File: src/rtl/keypad_emulator.sv
// Responding end of a 4x4 column-scan / row-sense keypad: presses one requested key
// for a programmable time, with optional contact bounce on the press and release edges.
module keypad_emulator #(
    parameter int HOLD_CYCLES   = 100000,
    parameter int GAP_CYCLES    = 100000,
    parameter int BOUNCE_EDGES  = 0,
    parameter int BOUNCE_PERIOD = 500,
    parameter int CNT_W         = 24
) (
    input  logic       clk,
    input  logic       reset,
    input  logic       key_valid,
    input  logic [3:0] key_code,
    output logic       key_ready,
    input  logic [3:0] col,
    output logic [3:0] row,
    output logic       busy,
    output logic       done
);

    typedef enum logic [2:0] {
        IDLE,
        BOUNCE_IN,
        HOLD,
        BOUNCE_OUT,
        GAP
    } state_t;

    localparam bit HAS_BOUNCE = (BOUNCE_EDGES > 0);
    localparam int TOG_W      = (BOUNCE_EDGES > 1) ? $clog2(BOUNCE_EDGES) : 1;

    localparam logic [CNT_W-1:0] HOLD_LAST = CNT_W'(HOLD_CYCLES - 1);
    localparam logic [CNT_W-1:0] GAP_LAST  = CNT_W'(GAP_CYCLES - 1);
    localparam logic [CNT_W-1:0] PER_LAST  = CNT_W'(BOUNCE_PERIOD - 1);
    localparam logic [TOG_W-1:0] TOG_LAST  = TOG_W'(HAS_BOUNCE ? BOUNCE_EDGES - 1 : 0);

    state_t             state_q, state_d;
    logic [CNT_W-1:0]   cnt_q, cnt_d;
    logic [TOG_W-1:0]   tog_q, tog_d;
    logic               contact_q, contact_d;
    logic [3:0]         code_q, code_d;
    logic [3:0]         row_q, row_d;
    logic               done_q, done_d;

    always_ff @(posedge clk or posedge reset) begin
        if (reset) begin
            state_q   <= IDLE;
            cnt_q     <= '0;
            tog_q     <= '0;
            contact_q <= 1'b0;
            code_q    <= 4'd0;
            row_q     <= 4'b1111;
            done_q    <= 1'b0;
        end else begin
            state_q   <= state_d;
            cnt_q     <= cnt_d;
            tog_q     <= tog_d;
            contact_q <= contact_d;
            code_q    <= code_d;
            row_q     <= row_d;
            done_q    <= done_d;
        end
    end

    // Each bounce phase is BOUNCE_EDGES levels of BOUNCE_PERIOD cycles; the entry level counts as the first edge.
    always_comb begin
        state_d   = state_q;
        cnt_d     = cnt_q + CNT_W'(1);
        tog_d     = tog_q;
        contact_d = contact_q;
        code_d    = code_q;
        done_d    = 1'b0;

        case (state_q)
            IDLE: begin
                contact_d = 1'b0;
                cnt_d     = '0;
                tog_d     = '0;
                if (key_valid) begin
                    code_d    = key_code;
                    contact_d = 1'b1;
                    state_d   = HAS_BOUNCE ? BOUNCE_IN : HOLD;
                end
            end
            BOUNCE_IN: begin
                if (cnt_q == PER_LAST) begin
                    cnt_d = '0;
                    if (tog_q == TOG_LAST) begin
                        tog_d     = '0;
                        contact_d = 1'b1;
                        state_d   = HOLD;
                    end else begin
                        tog_d     = tog_q + TOG_W'(1);
                        contact_d = ~contact_q;
                    end
                end
            end
            HOLD: begin
                contact_d = 1'b1;
                if (cnt_q == HOLD_LAST) begin
                    cnt_d     = '0;
                    contact_d = 1'b0;
                    state_d   = HAS_BOUNCE ? BOUNCE_OUT : GAP;
                end
            end
            BOUNCE_OUT: begin
                if (cnt_q == PER_LAST) begin
                    cnt_d = '0;
                    if (tog_q == TOG_LAST) begin
                        tog_d     = '0;
                        contact_d = 1'b0;
                        state_d   = GAP;
                    end else begin
                        tog_d     = tog_q + TOG_W'(1);
                        contact_d = ~contact_q;
                    end
                end
            end
            GAP: begin
                contact_d = 1'b0;
                if (cnt_q == GAP_LAST) begin
                    cnt_d   = '0;
                    done_d  = 1'b1;
                    state_d = IDLE;
                end
            end
            default: begin
                state_d   = IDLE;
                cnt_d     = '0;
                tog_d     = '0;
                contact_d = 1'b0;
            end
        endcase
    end

    // Only the latched key's column matters; other column bits never affect the rows.
    always_comb begin
        row_d = 4'b1111;
        if (contact_q && !col[code_q[3:2]]) begin
            row_d = ~(4'b0001 << code_q[1:0]);
        end
    end

    assign row       = row_q;
    assign done      = done_q;
    assign key_ready = (state_q == IDLE);
    assign busy      = (state_q != IDLE);

endmodule

File: config.mk
export PLATFORM = ihp-sg13g2
export DESIGN_NAME = keypad_emulator
export DESIGN_NICKNAME = d
export VERILOG_FILES = /design/src/rtl/keypad_emulator.sv
export SDC_FILE = /design/constraint.sdc
export NUM_CORES = 1
export LEC_CHECK = 0
export ABC_AREA = 1
export BUFFER_PORTS_ARGS = -buffer_cell sg13g2_buf_2
export CAP_MARGIN = 10
export CORE_MARGIN = 20
export CORE_UTILIZATION = 28
export CTS_CLUSTER_SIZE = 6
export DETAILED_ROUTE_END_ITERATION = 12
export GPL_ROUTABILITY_DRIVEN = 0
export PLACE_DENSITY_LB_ADDON = 0.15
export RECOVER_POWER = 25
export SETUP_SLACK_MARGIN = 0.5
export SYNTH_ARGS = -nofsm -noshare
export SYNTH_HDL_FRONTEND = slang
export SYNTH_SLANG_ARGS = --single-unit
File: constraint.sdc
create_clock -name clk -period 2.6 [get_ports clk]
set_input_delay 0.52 -clock clk [delete_from_list [all_inputs] [get_ports clk]]
set_output_delay 0.52 -clock clk [all_outputs]
set_load 0.02 [all_outputs]
After elaboration in Yosys (flattened, before gate mapping)
Index checks and enable logic that the tools add are counted.
{"block": "word_totals", "output_inout_bits": 7, "input_bits": 11, "wordCells": 64, "ff_bits": 38}
{"block": "classes", "shifts": 1, "bitwise": 3, "magnitude_cmp": 1, "n_mux": 26, "add_sub_neg": 2, "n_eq_ne": 14, "reduce_logical": 10}
{"op": "two-way mux 24 bit", "n": 2}
{"op": "one-hot mux 24 bit (2 select lines)", "n": 1}
{"op": "adder 24 x 1 -> 24 bit, second input constant", "n": 1}
{"op": "equality test 24 x 17 -> 1 bit, second input constant", "n": 1}
{"op": "equality test 24 x 9 -> 1 bit, second input constant", "n": 1}
{"op": "two-way mux 3 bit", "n": 7}
{"op": "one-hot mux 3 bit (5 select lines)", "n": 1}
{"op": "!= test 2 bit, second input constant", "n": 7}
{"op": "two-way mux 1 bit", "n": 11}
{"op": "AND reduction 7 bit", "n": 1}
{"op": "equality test 3 x 2 -> 1 bit, second input constant", "n": 2}
{"op": "AND reduction 2 bit", "n": 3}
{"op": "two-way mux 4 bit", "n": 1}
{"op": "NOT 4 bit", "n": 1}
{"op": "one-hot mux 1 bit (4 select lines)", "n": 1}
{"op": "OR reduction 2 bit", "n": 2}
{"op": "left shift 1 x 2 -> 4 bit, first input constant", "n": 1}
{"op": "equality test 3 x 1 -> 1 bit, second input constant", "n": 1}
{"op": "equality test 3 bit, second input constant", "n": 1}
{"op": "zero test 3 bit", "n": 1}
{"op": "less-than comparator 2 x 3 -> 1 bit, second input constant", "n": 1}
{"op": "nonzero test 3 bit", "n": 1}
{"op": "binary-select mux 1 bit (select 2 bit)", "n": 1}
{"op": "!= test 2 x 1 -> 1 bit, second input constant", "n": 1}
{"op": "5 further kinds", "n": 6}

Longest topological paths before layout
Gate-level depths: netlist (run 1).
{"block": "logic_depth", "ltp_word": 5, "depth_mapped": 10, "ltp_nobuf": 10}

Least setup slack after synthesis (run 1)
Ideal clock, no wire load.
{"block": "synth_path", "path_kind": "register -> register", "start": "register cnt_q[0]", "end": "register cnt_q[23]", "setup_ns": 0.119, "path_stages_with_launch": 10, "n_path_buf": 0, "synth_period_minus_slack_ns": 1.423, "path_slack_ns": 1.177, "arrival_ns": 1.304, "required_ns": 2.481, "path_cell_list": "dfrbpq_1 -> nand2_2 -> nor3_2 -> nand4_1 -> nor3_2 -> nand4_1 -> nor3_2 -> nand2_1 -> nand2b_1 -> nor2b_2"}
{"block": "synth_via", "elab_chain_cells": 3, "elab_cells_between_ends": 6, "classes_between": "add/sub (1); eq/ne (2); mux (3)"}
{"element": "start: declaration", "line": "38", "text": "logic [CNT_W-1:0] cnt_q, cnt_d;"}
{"element": "start signal: assignment", "line": "56", "text": "cnt_q <= cnt_d;"}
{"element": "adder 24 x 1 -> 24 bit, or another cell as far along", "line": "68", "text": "cnt_d = cnt_q + CNT_W'(1);"}
{"element": "two-way mux 24 bit (on tied branches)"}
{"element": "one-hot mux 24 bit (2 select lines) *", "line": "74", "text": "case (state_q)"}
{"element": "named net cnt_d[23]", "line": "38"}
The timed path passes the listed nets; every way through them passes the cells marked *.
A chain may end at the register's enable or synchronous reset.

Final worst setup path (run 1)
Ends and elaborated chain as after synthesis.

==> reports/results.tsv, run 1 <==
stage	metric	value	unit
power_and_ir_drop	Overall Power	1.40	mW
synth	Seq/Total Area, Yosys	0.581	
setup_path	crit-path cells	nand2_2 > nor3_2 > nand4_1 > nor3_2 > nand4_1 > nor3_2 > nand2_1 > nand2b_1 > nor2b_2	
global_routing	initial antenna violation count	0	
routing	wire per inst	20.1	um
global_routing	GRT Overall Usage	0.0338	
timing	final setup fails	0	
layout	area grow syn2layout	11.5	%
timing	Setup TNS	0	ps
clock_tree	post-CTS setup buffers	0	
layout	Final nets	239	
layout	# fillers	686	
clock_tree	CTS tree	done	
floorplanning	DIE AREA	20800	um2
power_and_ir_drop	Flop pwr share	0.631	
synth	syn_area_per_cell	15.6	um2
clock_tree	H-tree Lvls	3	
timing	Final period util	0.645	
clock_tree	Clock Sinks	36	
routing	Detailed Routing Iterations Pass 1	4	
setup_path	Critical Path AT	1790	ps
worst_hold_path	hold path start	code_q[1]	
synth	Post-Syn Area	3030	um2
floorplanning	Core ar.	10200	um2
placement	Final HPWL DP	3580	um
floorplanning	Die W	144	um
clock_tree	Clock Root Buffer	buf_4	
power_and_ir_drop	total leakage power	432	nW
timing	max-fanout violation count	0	
worst_hold_path	Hold Crit Class	reg -> reg	
setup_path	RR Startpoint	cnt_q[0]	
setup_path	CP endpoint kind	flop	
power_and_ir_drop	logic gate share of total power	0.182	
power_and_ir_drop	Clock power frac	0.186	
setup_path	delay-heaviest family, CP	simple AND/OR/NAND/NOR gates	
floorplanning	Taps Inserted	0	
layout	area of the multi-input gates	1060	um2
synth	Ys Warns	1	
floorplanning	starting density of the core	0.298	
layout	fraction of layout cells with a size suffix above 1	0.157	
layout	register area	1760	um2
global_routing	first-pass GRT wire length	7680	um
clock_tree	post-cts repair resize count	0	
setup_path	CP max FO	5	
clock_tree	hold_buf cts	0	
global_routing	largest net degree at the start of global routing	9	
layout	post-route core utilization	0.332	
routing	Remaining DRCs	0	
timing	unrepaired setup endpoints after global routing	false	
setup_path	CP startpoint kind	flop	
timing	Slew Limit Fails	0	
clock_tree	clk buf depth	2	
setup_path	CP max-delay cell	nand4_1	
power_and_ir_drop	NetSw	0.326	mW
timing	Worst Max-Slew Pin Slew	336	ps
floorplanning	IO Pins	18	
floorplanning	Site Rows	26	
placement	Buffers on Ports	17	
setup_path	critical path type	reg -> reg	
timing	Hold Vio Cnt, Final	0	
timing	max_slew headroom	0.866	
setup_path	most used cell, CP	nor3_2	
routing	Via density	5.51	
clock_tree	Worst-Skew Late Latency	230	ps
timing	Setup Skew	5.88	ps
synth	post-synthesis cell type count	22	
global_routing	grt ovf	0	
setup_path	Critical Path Source	cnt_q[0]	
power_and_ir_drop	Internal	1.07	mW
job	maxcap violations	0	
synth	Syn Inst Count	194	
power_and_ir_drop	power density over cell area	413	nW/um2
floorplanning	die height	144	um
routing	final WL	4630	um
power_and_ir_drop	sw frac	0.233	
clock_tree	Reg clk slew, reported paths	40	ps
routing	routed vias	1267	
setup_path	CP max stage delay	290	ps
timing	Tmin final	1680	ps
synth	Synth Net Count	205	
setup_path	CP Buf/Inv Count	0	
run_status	outcome	complete, no violations	
clock_tree	CTS buffer count	9	
routing	Antenna Nets Post-Route	0	
setup_path	critical path required time	2710	ps
synth	FF+latch count, synth	36	
timing	Fmax	597	MHz
global_routing	vias in the first global route	1355	
routing	Iter 0 DRT Violations	30	
power_and_ir_drop	worst vdd ir	1.86	mV
layout	ANT cells	0	
per-layer routing:
metal	GRT usage	part of all wire	wire, um	vias to the layer above
Metal5	0	0	0	-
Metal4	0	0.0037	17	0
Metal3	0.0589	0.45	2100	4
Metal2	0.0781	0.54	2520	547
Metal1	-	-	-	716
Yosys cell counts, drive strengths merged:
| library cell | n | area [um2] |
|---|---|---|
| a22oi | 1 | 10.8 |
| dfrbpq | 36 | 1760 |
| mux2 | 1 | 18.1 |
| nor2b | 8 | 83.5 |
| inv | 37 | 203 |
| nand2b | 2 | 23.6 |
| o21ai | 5 | 45.4 |
| nor2 | 39 | 287 |
| nand4 | 5 | 54.4 |
| buf | 1 | 7.26 |
| nand3 | 3 | 27.2 |
| or4 | 1 | 14.5 |
| nor4 | 3 | 32.7 |
| nand2 | 19 | 142 |
| nor3 | 27 | 267 |
| a21oi | 6 | 54.4 |
metrics by stage:
step	cells	area (um2)	setup WS, ps	hold WS (ps)
global route	230	3380	682	279
detailed placement	217	3230	922	254
CTS	230	3380	908	271
finish	230	3380	924	269
global placement	217	3230	984	258
floorplan	194	3030	1180	244
cell usage in the layout (no fill, tap or decap), types with 3 or more instances in the layout:
cell       n
inv_1     40
nand3_1    3
nor2_1    38
o21ai_1    5
nor4_1     3
dfrbpq_1  36
nor2b_2    3
nor2b_1    5
nand4_1    5
nand2_1   18
buf_2     17
buf_4      9
nor3_2     3
a21oi_1    6
buf_1      7
nor3_1    24
layout make-up:
type | count | share of cell area
Clock buffer | 9 | 0.0386
Timing Repair Buffer | 24 | 0.0606
Inverter | 37 | 0.0601
Multi-Input combinational cell | 120 | 0.313
Sequential cell | 36 | 0.521
Clock inverter | 4 | 0.00643
logic make-up (layout without fill, tap and decap cells):
kind of cell,Yosys count,after routing,synth area share
compound gates,12,12,0.0365
flops,36,36,0.581
mux,1,1,0.00598
simple gates,107,107,0.307
buf+inv,38,74,0.0694
power by group through the flow:
stage	clock network (mW)	logic, mW	registers (mW)
floorplan	0	0.176	0.885
global placement	0	0.266	0.890
detailed placement	0	0.259	0.892
CTS	0.271	0.262	0.882
global route	0.292	0.292	0.885
finish	0.260	0.255	0.881
final timing paths:
path / end / slack, ps / depth (start not counted)
max: cnt_q[23] / 920 / 9
min: row[1] / 270 / 1
max reg2reg: cnt_q[23] / 920 / 9
min reg2reg: row[1] / 270 / 1
max in group asynchronous: cnt_q[15] / 1500 / 4
min in group asynchronous: row[0] / 600 / 2
flip-flops by register name, indices dropped and copies added (netlist names):
| register | count |
|---|---|
| code_q | 4 |
| row | 4 |
| contact_q | 1 |
| done | 1 |
| state_q | 2 |
| cnt_q | 24 |
Note: power is estimated with default switching activity, not from simulation.
==> run 2: changes to the inputs <==
Clock period 2.6 ns to 1.4 ns, I/O delays scaled along.
==> reports/results.tsv, run 2 (synthesized netlist as in run 1, its figures left out) <==
stage	metric	value	unit
job	maxcap violations	0	
clock_tree	hold_buf cts	0	
timing	Slew Limit Fails	0	
setup_path	Critical Path Source	cnt_q[0]	
layout	most frequent cells in the layout	35 x inv_1, 32 x dfrbpq_1, 30 x nor2_1	
setup_path	RR Startpoint	cnt_q[0]	
floorplanning	Site Rows	26	
clock_tree	clk buf depth	2	
timing	final setup fails	1	
timing	Setup Skew	11.0	ps
setup_path	CP endpoint kind	flop	
routing	final WL	5560	um
global_routing	initial antenna violation count	0	
placement	Buffers on Ports	17	
timing	Worst Max-Slew Pin Slew	259	ps
floorplanning	Die W	144	um
clock_tree	Worst-Skew Late Latency	230	ps
routing	wire per inst	20.8	um
floorplanning	IO Pins	18	
timing	Final period util	1.01	
timing	Tmin final	1420	ps
power_and_ir_drop	worst vdd ir	8.58	mV
setup_path	CP max-delay cell	dfrbpq_2	
global_routing	global routing usage on Metal4	0	
global_routing	grt ovf	0	
layout	# fillers	686	
timing	max_slew headroom	0.897	
placement	Final HPWL DP	3750	um
global_routing	first-pass GRT wire length	8910	um
setup_path	Critical Path AT	1510	ps
clock_tree	Clock Root Buffer	buf_4	
timing	Fmax	704	MHz
clock_tree	H-tree Lvls	3	
routing	Remaining DRCs	0	
clock_tree	CTS tree	done	
setup_path	most used cell, CP	nor3_2	
worst_hold_path	Hold Crit Class	in -> reg	
layout	Final nets	274	
global_routing	largest net degree at the start of global routing	9	
floorplanning	Core ar.	10200	um2
routing	Via density	5.25	
timing	max-fanout violation count	0	
floorplanning	Taps Inserted	0	
global_routing	GR peak layer	Metal2	
routing	routed vias	1407	
setup_path	CP startpoint kind	flop	
routing	Iter 0 DRT Violations	96	
layout	ANT cells	0	
floorplanning	DIE AREA	20800	um2
run_status	outcome	finished with violations	
global_routing	GRT Overall Usage	0.0384	
setup_path	crit-path cells	nand2_2 > nor3_2 > nand4_1 > nor3_2 > nand4_1 > buf_1 > buf_8 > nor3_2 > nor2_1 > nor3_1	
layout	most common cell after layout, fill and taps aside	inv_1	
layout	Top reg by flops	cnt_q	
setup_path	critical path required time	1490	ps
floorplanning	starting density of the core	0.298	
worst_hold_path	hold path start	key_code[0]	
routing	Antenna Nets Post-Route	0	
power_and_ir_drop	total leakage power	401	nW
routing	Detailed Routing Iterations Pass 1	4	
layout	post-route core utilization	0.386	
floorplanning	die height	144	um
clock_tree	Clock Sinks	36	
setup_path	CP max FO	4	
setup_path	critical path type	reg -> reg	
clock_tree	Reg clk slew, reported paths	40	ps
layout	number of flip-flops in the largest register	24	
global_routing	GR Layer Usage Metal2	0.103	
global_routing	vias in the first global route	1527	
setup_path	CP max stage delay	200	ps
timing	Hold Vio Cnt, Final	0	
clock_tree	CTS buffer count	9	
global_routing	GR Layer Usage Metal3	0.0563	
layout	area grow syn2layout	29.6	%
power_and_ir_drop	power density over cell area	723	nW/um2
timing	final worst slack	-20.9	ps
power_and_ir_drop	Overall Power	2.84	mW
layout	fraction of layout cells with a size suffix above 1	0.340	
timing	unrepaired setup endpoints after global routing	true	
run_status	failing checks	negative setup slack	
==> run 2: final timing paths <==
path,cells after the start,slack [ps],end
hold reg to reg,1,270,cnt_q[0]
min in group asynchronous,2,390,cnt_q[1]
setup / recovery,10,-20,cnt_q[18]
hold / removal,3,230,code_q[0]
setup reg to reg,10,-20,cnt_q[18]
max in group asynchronous,4,570,cnt_q[10]
==> run 2: where the power goes <==
group / internal, mW / switching, mW
Combinational: 0.285 / 0.374
Sequential: 1.60 / 0.0530
Clock: 0.268 / 0.263
==> run 2: worst max-delay path, delay by kind of cell, from the launching register on <==
| kind | cells | cell delay (ps) |
|---|---|---|
| buffers and inverters | 2 | 210 |
| AND/OR/NAND/NOR | 8 | 880 |
| flip-flops | 1 | 200 |
==> run 2: final cells by class <==
| class | instances | area, um2 | area share |
|---|---|---|---|
| Multi-Input combinational cell | 120 | 1220 | 0.310 |
| Clock buffer | 12 | 152 | 0.0388 |
| Timing Repair Buffer | 59 | 552 | 0.140 |
| Sequential cell | 36 | 1770 | 0.450 |
| Inverter | 37 | 216 | 0.0549 |
| Clock inverter | 4 | 21.8 | 0.00554 |
==> run 2: stage by stage <==
stage                     hold WS, ps  setup slack [ps]  area [um2]  setup TNS [ps]  instances
after global routing              215              -120        3930            -546        268
after CTS                         222              52.3        3700               0        257
after global placement            254              41.0        3310               0        224
after floorplan                   244             -16.7        3060           -22.9        194
after detailed placement          257              28.1        3310               0        224
final                             228             -20.9        3930           -20.9        268
==> run 2: timing repair <==
action,CTS,global route
gates resized for setup,21,29
setup endpoints to repair,29,34
pin swaps,9,7
setup buffers,17,11
==> run 2: metal layers <==
layer / share of wire / wire length (um)
Metal5: 0 / 0
Metal4: 0.011 / 61
Metal3: 0.39 / 2170
Metal2: 0.60 / 3330
==> run 3: changes to the inputs <==
Settings changed: ABC_AREA 1 to unset.
==> reports/results.tsv, run 3 <==
stage	metric	value	unit
timing	unrepaired setup endpoints after global routing	true	
power_and_ir_drop	power density over cell area	607	nW/um2
power_and_ir_drop	total leakage power	439	nW
layout	fraction of layout cells with a size suffix above 1	0.359	
global_routing	vias in the first global route	1481	
layout	area of the multi-input gates	1440	um2
global_routing	GRT Overall Usage	0.0380	
synth	dominant synthesized flop cell	dfrbpq_1	
synth	Post-synth top cells	36 x dfrbpq_1, 15 x inv_1, 15 x nor2_1	
synth	Post-Syn Area	3180	um2
setup_path	critical path type	reg -> reg	
timing	Hold Vio Cnt, Final	0	
run_status	outcome	complete, no violations	
placement	Cell Area, Placed	3450	um2
layout	ANT cells	0	
clock_tree	Clock Sinks	36	
synth	synth top area cells	dfrbpq_1 55%, xnor2_1 4.1%, mux2_1 4.0%	
layout	# fillers	694	
routing	Via density	5.73	
setup_path	CP max stage delay	200	ps
placement	DP Cell Count	201	
synth	FF+latch count, synth	36	
layout	most common cell after layout, fill and taps aside	buf_2	
synth	dominant cell type by area after synthesis	dfrbpq_1	
floorplanning	Site Rows	27	
routing	wire per inst	23.2	um
setup_path	Reg2Reg Setup Slack	280	ps
timing	Fmax	890	MHz
global_routing	first-pass GRT wire length	9140	um
layout	cell area after layout	4110	um2
setup_path	most used cell, CP	nor4_2	
routing	final WL	5760	um
floorplanning	IO Pins	18	
routing	Remaining DRCs	0	
synth	post-synthesis cell type count	28	
setup_path	critical path required time	1500	ps
floorplanning	Taps Inserted	0	
worst_hold_path	Hold Crit Class	in -> reg	
floorplanning	die height	147	um
layout	Final nets	255	
synth	Synth Net Count	183	
setup_path	CP startpoint kind	flop	
synth	syn_area_per_cell	18.5	um2
synth	Yosys top cell area share	0.554	
setup_path	CP max-delay cell	dfrbpq_2	
timing	Final period util	0.802	
routing	routed vias	1421	
clock_tree	H-tree Lvls	3	
floorplanning	Die W	147	um
timing	final setup fails	0	
timing	Worst Max-Slew Pin Slew	243	ps
global_routing	grt ovf	0	
timing	max_slew headroom	0.903	
setup_path	CP endpoint kind	flop	
setup_path	crit-path cells	nor4_2 > nand3_1 > nor4_2 > buf_4 > mux2_1	
clock_tree	clk buf depth	2	
global_routing	initial antenna violation count	0	
synth	Syn Inst Count	172	
setup_path	worst reg-to-reg path cell count	5	
routing	WL Metal2	3470	um
clock_tree	CTS buffer count	9	
setup_path	Critical Path Source	cnt_q[5]	
timing	Tmin final	1120	ps
floorplanning	Core ar.	10800	um2
routing	routed wl Metal4	85	um
layout	most frequent cells in the layout	31 x buf_2, 29 x buf_1, 19 x dfrbpq_1	
clock_tree	CTS tree	done	
clock_tree	Worst-Skew Late Latency	220	ps
layout	fin cells	248	
clock_tree	hold_buf cts	0	
layout	Top reg by flops	cnt_q	
timing	max-fanout violation count	0	
routing	routed wl Metal3	2210	um
timing	Setup TNS	0	ps
floorplanning	starting density of the core	0.294	
placement	Buffers on Ports	17	
setup_path	crit path capture	state_q[2]	
floorplanning	DIE AREA	21500	um2
clock_tree	Clock Root Buffer	buf_4	
layout	number of flip-flops in the largest register	24	
layout	area grow syn2layout	29.1	%
setup_path	Critical Path AT	1230	ps
setup_path	CP max FO	6	
clock_tree	Reg clk slew, reported paths	40	ps
placement	Final HPWL DP	3950	um
setup_path	RR Startpoint	cnt_q[5]	
timing	Setup Skew	3.40	ps
global_routing	largest net degree at the start of global routing	9	
setup_path	RR Endpoint	state_q[2]	
synth	Ys Warns	1	
power_and_ir_drop	worst vdd ir	4.61	mV
routing	Antenna Nets Post-Route	0	
layout	post-route core utilization	0.379	
synth	most frequent cell after synthesis	dfrbpq_1	
layout	register area	1790	um2
timing	Hold Slack	249	ps
timing	Slew Limit Fails	0	
job	maxcap violations	0	
routing	Detailed Routing Iterations Pass 1	4	
synth	Seq/Total Area, Yosys	0.554	
routing	Iter 0 DRT Violations	96	
==> run 3: changes by cell type in the layout (fill, tap and decap cells not counted), moves of 8 or more <==
cell / before / now
dfrbpq_2: 4 / 17
nor2_1: 30 / 14
xnor2_1: 0 / 9
nor2_2: 9 / 1
nor3_1: 15 / 5
dfrbpq_1: 32 / 19
inv_1: 35 / 18
==> run 3: area by class of cell <==
type,instances,share of cell area
inverters,15,0.0203
flip-flops and latches,36,0.437
clock buffers,11,0.0353
multi-input cells,117,0.350
repair buffers,65,0.152
clock inverters,4,0.00530
==> run 3: worst max-delay path: cells and delay by family, from the launching register on <==
family	cells	cell delay, ps
flops	1	200
simple gates	3	480
buf+inv	1	150
mux	1	160
==> run 3: timing repair <==
| item | in CTS | in global routing |
|---|---|---|
| pin swaps | 23 | 16 |
| setup buffers | 24 | 8 |
| setup endpoints to repair | 26 | 26 |
| resized for setup | 30 | 18 |
==> run 3: how the worst min path moves through the flow <==
stage	start	end	slack, ps	depth (start not counted)
final	key_code[2]	code_q[2]	250	2
after global routing	key_code[2]	code_q[2]	230	2
after CTS	key_code[2]	code_q[2]	240	2
after detailed placement	code_q[1]	row[1]	280	1
after global placement	cnt_q[0]	cnt_q[0]	280	1
after floorplan	code_q[0]	row[0]	260	1
==> run 3: cells by family (layout without fill, tap and decap cells) <==
kind of cell              after synthesis  after routing  share of synthesized area
AOI/OAI and AO/OA                      15             15                     0.0439
xor gates and xnor gates               14             14                     0.0639
buffers and inverters                  19             95                     0.0359
DFF                                    36             36                      0.554
muxes                                   9              9                     0.0582
and+or+nand+nor                        79             79                      0.244
==> run 3: through the flow <==
step,setup WS (ps),total power [mW]
2_1_floorplan,300,1.78
3_3_place_gp,115,1.85
3_5_place_dp,86.8,1.86
4_1_cts,261,2.47
5_1_grt,214,2.60
6_report,277,2.49
==> run 3: routing by layer <==
| metal | global-route usage | vias up | part of all wire |
|---|---|---|---|
| Metal3 | 0.0535 | 18 | 0.38 |
| Metal2 | 0.105 | 624 | 0.60 |
| Metal4 | 0 | 0 | 0.015 |
| Metal1 | - | 779 | - |
| Metal5 | 0 | - | 0 |
==> run 3: report_power, final <==
| group | internal (mW) | switching (mW) |
|---|---|---|
| clock network | 0.260 | 0.244 |
| logic | 0.201 | 0.163 |
| registers | 1.56 | 0.0641 |
